==> src/rtl/trap_ctrl.sv <==
// Trap/return sequencer: arbitrates exceptions, mret and the machine timer irq,
// strobes the CSR file, flushes the pipeline and holds a fetch redirect. Option: TRAP_CTRL_VECTORED_EN.
module trap_ctrl #(
  parameter int XLEN     = 32,
  parameter int MTI_CODE = 7
) (
  input  logic            clk,
  input  logic            rst,
  input  logic            exc_valid,
  input  logic [XLEN-1:0] exc_cause,
  input  logic [XLEN-1:0] exc_pc,
  input  logic [XLEN-1:0] exc_tval,
  input  logic            mret_req,
  input  logic            irq_pc_valid,
  input  logic [XLEN-1:0] irq_pc,
  input  logic            timer_interrupt,
  input  logic            mie_mtie,
  input  logic            mstatus_mie,
  input  logic [1:0]      priv_mode,
  input  logic [XLEN-1:0] mtvec,
  input  logic [XLEN-1:0] mepc,
  output logic            trap_enter,
  output logic [XLEN-1:0] trap_cause,
  output logic [XLEN-1:0] trap_pc,
  output logic [XLEN-1:0] trap_val,
  output logic            mret_exec,
  output logic            flush,
  output logic            busy,
  output logic            redirect_valid,
  output logic [XLEN-1:0] redirect_pc,
  input  logic            redirect_ready
);

  typedef enum logic [1:0] {IDLE, TRAP, MRET, REDIRECT} state_t;
  state_t state;

  logic            irq_take;
  logic [XLEN-1:0] trap_base;
  logic [XLEN-1:0] trap_target;

  // Interrupts are always enabled while running in U-mode, regardless of MIE.
  assign irq_take  = timer_interrupt & mie_mtie & (mstatus_mie | (priv_mode == 2'b00)) & irq_pc_valid;
  assign trap_base = {mtvec[XLEN-1:2], 2'b00};

`ifdef TRAP_CTRL_VECTORED_EN
  assign trap_target = (trap_cause[XLEN-1] && mtvec[1:0] == 2'b01) ?
                       trap_base + XLEN'(4 * MTI_CODE) : trap_base;
`else
  logic unused_mtvec_mode;
  assign unused_mtvec_mode = ^mtvec[1:0];
  assign trap_target       = trap_base;
`endif

  always_ff @(posedge clk or posedge rst) begin
    if (rst) begin
      state          <= IDLE;
      trap_enter     <= 1'b0;
      trap_cause     <= '0;
      trap_pc        <= '0;
      trap_val       <= '0;
      mret_exec      <= 1'b0;
      flush          <= 1'b0;
      busy           <= 1'b0;
      redirect_valid <= 1'b0;
      redirect_pc    <= '0;
    end else begin
      trap_enter <= 1'b0;
      mret_exec  <= 1'b0;
      case (state)
        IDLE: begin
          if (exc_valid) begin
            state      <= TRAP;
            trap_enter <= 1'b1;
            trap_cause <= exc_cause;
            trap_pc    <= exc_pc;
            trap_val   <= exc_tval;
            busy       <= 1'b1;
            flush      <= 1'b1;
          end else if (mret_req) begin
            state     <= MRET;
            mret_exec <= 1'b1;
            busy      <= 1'b1;
            flush     <= 1'b1;
          end else if (irq_take) begin
            state      <= TRAP;
            trap_enter <= 1'b1;
            trap_cause <= {1'b1, (XLEN-1)'(MTI_CODE)};
            trap_pc    <= irq_pc;
            trap_val   <= '0;
            busy       <= 1'b1;
            flush      <= 1'b1;
          end
        end
        TRAP: begin
          state          <= REDIRECT;
          redirect_valid <= 1'b1;
          redirect_pc    <= trap_target;
        end
        MRET: begin
          state          <= REDIRECT;
          redirect_valid <= 1'b1;
          redirect_pc    <= mepc;
        end
        REDIRECT: begin
          // redirect_pc stays put until fetch takes it
          if (redirect_ready) begin
            state          <= IDLE;
            redirect_valid <= 1'b0;
            busy           <= 1'b0;
            flush          <= 1'b0;
          end
        end
        default: state <= IDLE;
      endcase
    end
  end

endmodule

==> config.mk <==
export PLATFORM = ihp-sg13g2
export DESIGN_NAME = trap_ctrl
export DESIGN_NICKNAME = d
export VERILOG_FILES = /design/src/rtl/trap_ctrl.sv
export SDC_FILE = /design/constraint.sdc
export NUM_CORES = 1
export LEC_CHECK = 0
export ABC_AREA = 1
export BUFFER_PORTS_ARGS = -buffer_cell sg13g2_buf_2
export CAP_MARGIN = 20
export CORE_AREA = 25 25 215 218
export CTS_CLUSTER_SIZE = 5
export DETAILED_ROUTE_END_ITERATION = 10
export DIE_AREA = 0 0 240 243
export GPL_TIMING_DRIVEN = 0
export PLACE_DENSITY_LB_ADDON = 0.3
export REMOVE_ABC_BUFFERS = 1
export SLEW_MARGIN = 20
export SYNTH_ARGS = -nofsm -noshare
export SYNTH_HDL_FRONTEND = slang
export SYNTH_SLANG_ARGS = --single-unit
==> constraint.sdc <==
create_clock -name clk -period 2.8 [get_ports clk]
set_input_delay 0.14 -clock clk [delete_from_list [all_inputs] [get_ports clk]]
set_output_delay 0.14 -clock clk [all_outputs]
set_load 0.01 [all_outputs]
==> ihp-sg13g2_excerpts/config.mk <==
# Excerpt of ihp-sg13g2/config.mk
# The design's config.mk overrides what is set with ?=.
export DONT_USE_CELLS += \
sg13g2_lgcp_1 \
sg13g2_sighold \
sg13g2_slgcp_1 \
sg13g2_dfrbp_2
export IO_PLACER_V ?= Metal2
export IO_PLACER_H ?= Metal3
export CORE_MARGIN ?= 17.5
export PLACE_DENSITY ?= 0.65
export MIN_ROUTING_LAYER    ?= Metal2
export MAX_ROUTING_LAYER    ?= Metal5
==> ihp-sg13g2_excerpts/tech.lef <==
# Excerpt of ihp-sg13g2/lef/sg13g2_tech.lef
LAYER Metal1
  TYPE ROUTING ;
  DIRECTION HORIZONTAL ;
  PITCH 0.42 ;
  WIDTH 0.16 ;
END Metal1
LAYER Metal2
  TYPE ROUTING ;
  DIRECTION VERTICAL ;
  PITCH 0.48 ;
  WIDTH 0.20 ;
END Metal2
LAYER Metal3
  TYPE ROUTING ;
  DIRECTION HORIZONTAL ;
  PITCH 0.42 ;
  WIDTH 0.20 ;
END Metal3
LAYER Metal4
  TYPE ROUTING ;
  DIRECTION VERTICAL ;
  PITCH 0.48 ;
  WIDTH 0.20 ;
END Metal4
LAYER Metal5
  TYPE ROUTING ;
  DIRECTION HORIZONTAL ;
  PITCH 0.42 ;
  WIDTH 0.20 ;
END Metal5
# Excerpt of ihp-sg13g2/lef/sg13g2_stdcell.lef
SITE CoreSite
  CLASS CORE ;
  SIZE 0.48 BY 3.78 ;
END CoreSite
==> ihp-sg13g2_excerpts/setRC.tcl <==
# Excerpt of ihp-sg13g2/setRC.tcl
# kohm/um and pF/um, for estimates until the routed wires are extracted.
set_layer_rc -layer Metal2 -resistance 2.53519E-03 -capacitance 1.69121E-04
set_layer_rc -layer Metal3 -resistance 1.54329E-03 -capacitance 1.82832E-04
set_layer_rc -layer Metal4 -resistance 6.31424E-04 -capacitance 1.66454E-04
set_layer_rc -layer Metal5 -resistance 6.84051E-04 -capacitance 8.57431E-05
set_wire_rc -signal -resistance 2.07259E-03 -capacitance 1.73072E-04
set_wire_rc -clock -resistance 2.48603E-03 -capacitance 1.44812E-04
==> ihp-sg13g2_excerpts/cells.lib <==
/* Excerpt of the cell library that the flow read, with its values unchanged. It holds, for a
   selection of cell families, the type with the most instances after synthesis. It also covers part
   of the worst setup path after layout. Delay tables are given for some arcs of that path, cut to
   the rows and columns near its slews and loads. Of an arc's conditions, only those that set its
   delay on the path are kept. Further tables are examples, with their first few index points only.
   Other cells, attributes and tables are omitted. */
/* ihp-sg13g2/lib/sg13g2_stdcell_typ_1p20V_25C.lib */
library (sg13g2_stdcell_typ_1p20V_25C) {
  delay_model : table_lookup;
  capacitive_load_unit (1,pf);
  leakage_power_unit : "1pW";
  time_unit : "1ns";
  voltage_unit : "1V";
  nom_temperature : 25;
  nom_voltage : 1.2;
  operating_conditions (sg13g2_stdcell_typ_1p20V_25C) {
    process : 1;
    temperature : 25;
    voltage : 1.2;
  }
  power_lut_template (POWER_7x7ds1) {
    variable_1 : input_transition_time;
    variable_2 : total_output_net_capacitance;
  }
  lu_table_template (TIMING_DELAY_7x7ds1) {
    variable_1 : input_net_transition;
    variable_2 : total_output_net_capacitance;
  }
  power_lut_template (passive_POWER_7x1ds1) {
    variable_1 : input_transition_time;
  }
  cell (sg13g2_a22oi_1) {
    area : 10.8486;
    pin (Y) {
      direction : "output";
      function : "!((A1*A2)+(B1*B2))";
      timing () {
        related_pin : "B2";
        timing_sense : negative_unate;
        timing_type : combinational;
        when : "(A1 * !A2)";
        cell_fall (TIMING_DELAY_7x7ds1) {
          index_1 ("0.174, 0.3294, 0.6408");
          index_2 ("0.001, 0.0234");
          values ( \
            "0.0741788, 0.206527", \
            "0.0935818, 0.263053", \
            "0.1207, 0.346919" \
          );
        }
      }
    }
    pin (A1) {
      direction : "input";
      capacitance : 0.00310361;
    }
    pin (A2) {
      direction : "input";
      capacitance : 0.00309569;
    }
    pin (B1) {
      direction : "input";
      capacitance : 0.00303787;
    }
    pin (B2) {
      direction : "input";
      capacitance : 0.00301539;
    }
  }
  cell (sg13g2_buf_1) {
    area : 7.2576;
    pin (X) {
      direction : "output";
      function : "A";
      timing () {
        related_pin : "A";
        timing_sense : positive_unate;
        timing_type : combinational;
        cell_rise (TIMING_DELAY_7x7ds1) {
          index_1 ("0.0186, 0.0966, 0.174, 0.3294");
          index_2 ("0.001, 0.0234, 0.039, 0.0648, 0.108");
          values ( \
            "0.0497009, 0.115315, 0.158891, 0.230819, 0.350969", \
            "0.0829743, 0.149228, 0.192875, 0.26469, 0.385024", \
            "0.103788, 0.170779, 0.214343, 0.286279, 0.406452", \
            "0.132908, 0.202704, 0.246186, 0.317797, 0.437829" \
          );
        }
      }
    }
    pin (A) {
      direction : "input";
      capacitance : 0.00226339;
    }
  }
  cell (sg13g2_dfrbpq_1) {
    area : 48.9888;
    cell_leakage_power : 510.516;
    pin (Q) {
      direction : "output";
      function : "IQ";
      timing () {
        related_pin : "CLK";
        timing_sense : non_unate;
        timing_type : rising_edge;
        cell_rise (TIMING_DELAY_7x7ds1) {
          index_1 ("0.0186, 0.0966, 0.174");
          index_2 ("0.001, 0.0234, 0.039");
          values ( \
            "0.156312, 0.221556, 0.264872", \
            "0.193883, 0.259702, 0.303134", \
            "0.219552, 0.28525, 0.328671" \
          );
        }
      }
    }
    pin (CLK) {
      direction : "input";
      capacitance : 0.00276968;
      internal_power () {
        rise_power (passive_POWER_7x1ds1) {
          index_1 ("0.0186, 0.0966, 0.174");
          values ( \
            "0.0110468, 0.0106605, 0.0106869" \
          );
        }
      }
    }
    pin (D) {
      direction : "input";
      capacitance : 0.00141962;
    }
    pin (RESET_B) {
      direction : "input";
      capacitance : 0.00508666;
    }
    ff (IQ,IQN) {
      clear : "RESET_B'";
      clocked_on : "CLK";
      next_state : "D";
    }
  }
  cell (sg13g2_inv_1) {
    area : 5.4432;
    cell_leakage_power : 63.0032;
    pin (Y) {
      direction : "output";
      function : "!(A)";
    }
    pin (A) {
      direction : "input";
      capacitance : 0.00286745;
    }
  }
  cell (sg13g2_nand2_1) {
    area : 7.2576;
    cell_leakage_power : 81.2456;
    pin (Y) {
      direction : "output";
      function : "!(A*B)";
    }
    pin (A) {
      direction : "input";
      capacitance : 0.00288593;
    }
    pin (B) {
      direction : "input";
      capacitance : 0.00297812;
    }
  }
  cell (sg13g2_nor2b_1) {
    area : 9.072;
    pin (Y) {
      direction : "output";
      function : "!(A+!B_N)";
      timing () {
        related_pin : "B_N";
        timing_sense : positive_unate;
        timing_type : combinational;
        cell_rise (TIMING_DELAY_7x7ds1) {
          index_1 ("0.0186, 0.0966, 0.174");
          index_2 ("0.0234, 0.039");
          values ( \
            "0.203199, 0.292994", \
            "0.236985, 0.327056", \
            "0.258726, 0.348764" \
          );
        }
      }
    }
    pin (A) {
      direction : "input";
      capacitance : 0.00292348;
    }
    pin (B_N) {
      direction : "input";
      capacitance : 0.00226593;
    }
  }
  cell (sg13g2_o21ai_1) {
    area : 9.072;
    cell_leakage_power : 126.64;
    pin (Y) {
      direction : "output";
      function : "!((A1+A2)*B1)";
      timing () {
        related_pin : "B1";
        timing_sense : negative_unate;
        timing_type : combinational;
        when : "(!A1 * A2)";
        cell_rise (TIMING_DELAY_7x7ds1) {
          index_1 ("0.0186, 0.0966");
          index_2 ("0.001, 0.0234");
          values ( \
            "0.0262113, 0.103863", \
            "0.049992, 0.147256" \
          );
        }
      }
      internal_power () {
        related_pin : "B1";
        rise_power (POWER_7x7ds1) {
          index_1 ("0.0186, 0.0966");
          index_2 ("0.001, 0.0234, 0.039");
          values ( \
            "0.00172614, 0.00224959, 0.00224182", \
            "0.00156982, 0.00200902, 0.00204874" \
          );
        }
      }
    }
    pin (A1) {
      direction : "input";
      capacitance : 0.00337155;
    }
    pin (A2) {
      direction : "input";
      capacitance : 0.0033406;
    }
    pin (B1) {
      direction : "input";
      capacitance : 0.00320963;
    }
  }
}
The excerpt's cells in the synthesized netlist:

Cells by type
* o21ai_1: number 158, area 1433.4 um2
* dfrbpq_1: number 134, area 6564.5 um2
* inv_1: number 108, area 587.9 um2
* nand2_1: number 105, area 762.0 um2
* a22oi_1: number 34, area 368.9 um2
* buf_1: number 15, area 108.9 um2
* nor2b_1: number 3, area 27.2 um2
* other types (11): number 70, area 849.1 um2
* all cells: number 627, area 10701.9 um2

Cell delays on the worst setup path of the routed design:

Loads are pin plus wire capacitance. Wire resistance can move a delay away from a plain table lookup.

* path type: register -> register
* clock arrival at the launching flip-flop: 0.3638 ns

Arcs
* dfrbpq_1: pins CLK -> Q, edges rise -> rise, wire delay to the input 0.0000 ns, input transition 0.0249 ns, fanout 4, output load 0.0169 pF, cell delay 0.2056 ns
* nor2b_1: pins B_N -> Y, edges rise -> rise, wire delay to the input 0.0000 ns, input transition 0.0764 ns, fanout 3, output load 0.0360 pF, cell delay 0.3001 ns
* buf_1: pins A -> X, edges rise -> rise, wire delay to the input 0.0006 ns, input transition 0.3062 ns, fanout 7, output load 0.0389 pF, cell delay 0.2404 ns
* buf_1: pins A -> X, edges rise -> rise, wire delay to the input 0.0012 ns, input transition 0.1645 ns, fanout 5, output load 0.0208 pF, cell delay 0.1602 ns
* buf_1: pins A -> X, edges rise -> rise, wire delay to the input 0.0002 ns, input transition 0.0934 ns, fanout 8, output load 0.0426 pF, cell delay 0.2010 ns
* a22oi_1: pins B2 -> Y, edges rise -> fall, wire delay to the input 0.0006 ns, input transition 0.1784 ns, fanout 1, output load 0.0069 pF, cell delay 0.1096 ns
* dlygate4sd3_1: pins A -> X, edges fall -> fall, wire delay to the input 0.0001 ns, input transition 0.0919 ns, fanout 1, output load 0.0067 pF, cell delay 0.4195 ns
* o21ai_1: pins B1 -> Y, edges fall -> rise, wire delay to the input 0.0001 ns, input transition 0.0472 ns, fanout 1, output load 0.0056 pF, cell delay 0.0523 ns

* arrival time: 2.0555 ns
* required time: 3.0259 ns
* path slack: 0.9704 ns

==> flow_metrics.tcl <==
set metrics [dict create \
    tightest_slew_ps 306 \
    drc 0 \
    use_metal2_pct 20.2 \
    cts.sinks 134 \
    clock_skew_ps 3.18 \
    layout.nets 1408 \
    yosysWarnings 1 \
    crit_type "reg -> reg" \
    first_pass_iters 4 \
    grt_max_degree 17 \
    synth_cells 627 \
    crit_fanout 8 \
    grt_use_metal4_pct 0.195 \
    yosysUniqueCellTypes 18 \
    ys_ff_latch 134 \
    cp.buffers_inverters 4 \
    p_sw_share_pct 25.4 \
    wire_per_inst_um 31.0 \
    die_y_um 243 \
    synth.avg_cell_area_sq_um 17.1 \
    synth.top_cell.area_share_pct 61.3 \
    wl_metal4_um 657 \
    drive_gt1_share_pct 32.2 \
    holdWs_ps 19.9 \
    crit_top_cell "buf_1" \
    worstPathCellList "nor2b_1, buf_1, buf_1, buf_1, a22oi_1, dlygate4sd3_1, o21ai_1" \
    hold_path_class "in -> reg" \
    insertion_delay_ps 360 \
    die_area_sq_um 58300 \
    tns_ps 0 \
    dieWidth_um 240 \
    p_leak_nw 1280 \
    grt_first_pass_wirelength_um 54200 \
    fill_cells 2046 \
    tap-cell-count 0 \
    synth.most_common_cell "o21ai_1" \
    period_needed_ps 1830 \
    setup_viol_count_final 0 \
    synthTopCellsByCount "o21ai_1 (158), dfrbpq_1 (134), inv_1 (108)" \
    clkPwrFrac_pct 27.0 \
    clockRootBuffer "buf_8" \
    drv_fanout 1 \
    worst_path_dominant_cell_family "buffers and inverters" \
    power_density_nw_per_um2 500 \
    p_total_w 0.00888 \
    cts_tree "built" \
    globalRouteOverflowTotal 0 \
    ys_top_cells_by_area "dfrbpq_1 (61%), o21ai_1 (13%), nand2_1 (7.1%)" \
    ir_drop_mv 9.47 \
    clkTransAtPathRegs_ps 30 \
    slowest_stage "dlygate4sd3_1" \
    rsz0062_at_grt "false" \
    violations "fanout limit" \
    start_util_pct 29.9 \
    finalHoldViolations 0 \
    arrival_ps 2060 \
    ys.flop_type "dfrbpq_1" \
    max_freq_mhz 547 \
    min_period_over_period_pct 65.3 \
    cts_buffer_depth 3 \
    wl_metal3_um 17400 \
    p_int_w 0.00663 \
    required_ps 3030 \
    top_usage_layer "Metal2" \
    viasPerCell 5.31 \
    layout_setup_ws_ps 970 \
    ys_seq_area_share_pct 61.3 \
    slew_headroom_pct 87.8 \
    cts_made_buffers 49 \
    drt-total-wl_um 37500 \
    synth_largest_area_cell "dfrbpq_1" \
    grt_util_metal3_pct 13.8 \
    num_antenna_cells 0 \
    slowest_delay_ps 420 \
    num_rows 50 \
    pre_cts_ws_ps 971 \
    drt-initial-drc-count 352 \
    cts-htree-levels 5 \
    comb_power_share_pct 27.0 \
    place_congestion 0.620 \
    io_buffers 333 \
    antenna_found_initial 0 \
    grt_usage_pct 8.38 \
    hpwl_um 27600 \
    syn_area_sq_um 10700 \
    maxSlewViolCount 0 \
    maxCapViolCount 0 \
    syn_to_final_growth_pct 66.1 \
    antenna_left 0 \
    status "complete, but fails checks" \
    switching_power_w 0.00225 \
    wl_metal2_um 19400 \
    grt_pass1_vias 6927 \
    worstSetupEndpointType "flop" \
    core_area_sq_um 35700 \
    dr_total_vias 6421 \
    startpoint_type "flop" \
    sequentialPowerShare_pct 46.0 \
    cts_setup_buffers 0 \
    boundaryPins 336 \
]
[cells in the final DEF (no fill, tap or decap), drive strengths merged]
cell type	Yosys	layout
a22oi	34	34
nor2b	3	3
nand3	2	2
dlygate4sd3	0	150
dfrbpq	134	134
o21ai	158	158
nor2	4	4
nand2b	34	34
inv	111	117
and2	1	1
a21oi	1	1
nand2	106	106
buf	39	465
[final timing paths]
kind / startpoint / endpoint / slack, ps / cells after the start
max in group asynchronous: rst / trap_cause[16] / 1820 / 6
hold / removal: mtvec[29] / redirect_pc[29] / 20 / 3
min in group asynchronous: rst / redirect_pc[6] / 350 / 4
hold reg to reg: trap_pc[27] / trap_pc[27] / 280 / 2
setup reg to reg: state[1] / redirect_pc[30] / 970 / 7
setup / recovery: state[1] / redirect_pc[30] / 970 / 7
[tightest hold or removal path, delay by kind of cell]
kind	cells	cell delay (ps)
AOI/OAI and AO/OA	2	130
buffers and inverters	1	60
[logic make-up (layout without fill, tap and decap cells)]
logic type             after synthesis  in the layout  synth area share, %
AO/OA/AOI/OAI                      193            193                 17.0
buffers and inverters              150            732                 10.7
flip-flops                         134            134                 61.3
AND/OR/NAND/NOR                    150            150                 11.0
[through the flow]
step / utilization [%] / area (sq um) / instances
2_1_floorplan: - / 10200 / 588
3_3_place_gp: 36.9 / 13200 / 921
3_5_place_dp: 38.6 / 13800 / 1004
4_1_cts: 49.7 / 17800 / 1208
5_1_grt: 49.7 / 17800 / 1209
6_report: 49.7 / 17800 / 1209
[timing repair]
action	in CTS	in global routing
hold buffers	149	1
endpoints found under the hold margin	119	1
gates resized for setup	0	0
[layer usage]
layer	up-vias	share of wire, %
Metal1	3286	-
Metal5	-	0
Metal4	0	1.8
Metal3	115	46
Metal2	3020	52
[power by group through the flow]
stage | combinational (W) | clock (W) | sequential, W
4_1_cts | 0.00236 | 0.00243 | 0.00408
3_5_place_dp | 0.00206 | 0 | 0.00408
6_report | 0.00240 | 0.00240 | 0.00408
2_1_floorplan | 0.000689 | 0 | 0.00425
3_3_place_gp | 0.00197 | 0 | 0.00410
5_1_grt | 0.00262 | 0.00253 | 0.00415
[state kept, by name, summed over array words and instances (netlist names)]
signal          cells
redirect_pc        32
trap_cause         32
trap_pc            32
trap_val           32
state               2
busy                1
mret_exec           1
redirect_valid      1
trap_enter          1
[cell type report]
class | instances | area (sq um) | share of cell area, %
flip-flops and latches | 134 | 6560 | 36.9
repair buffers | 566 | 6070 | 34.2
multi-input cells | 343 | 2990 | 16.8
clock buffers | 49 | 1500 | 8.46
inverters | 111 | 610 | 3.43
clock inverters | 6 | 32.7 | 0.184
Note: power is estimated with default switching activity, not from simulation.
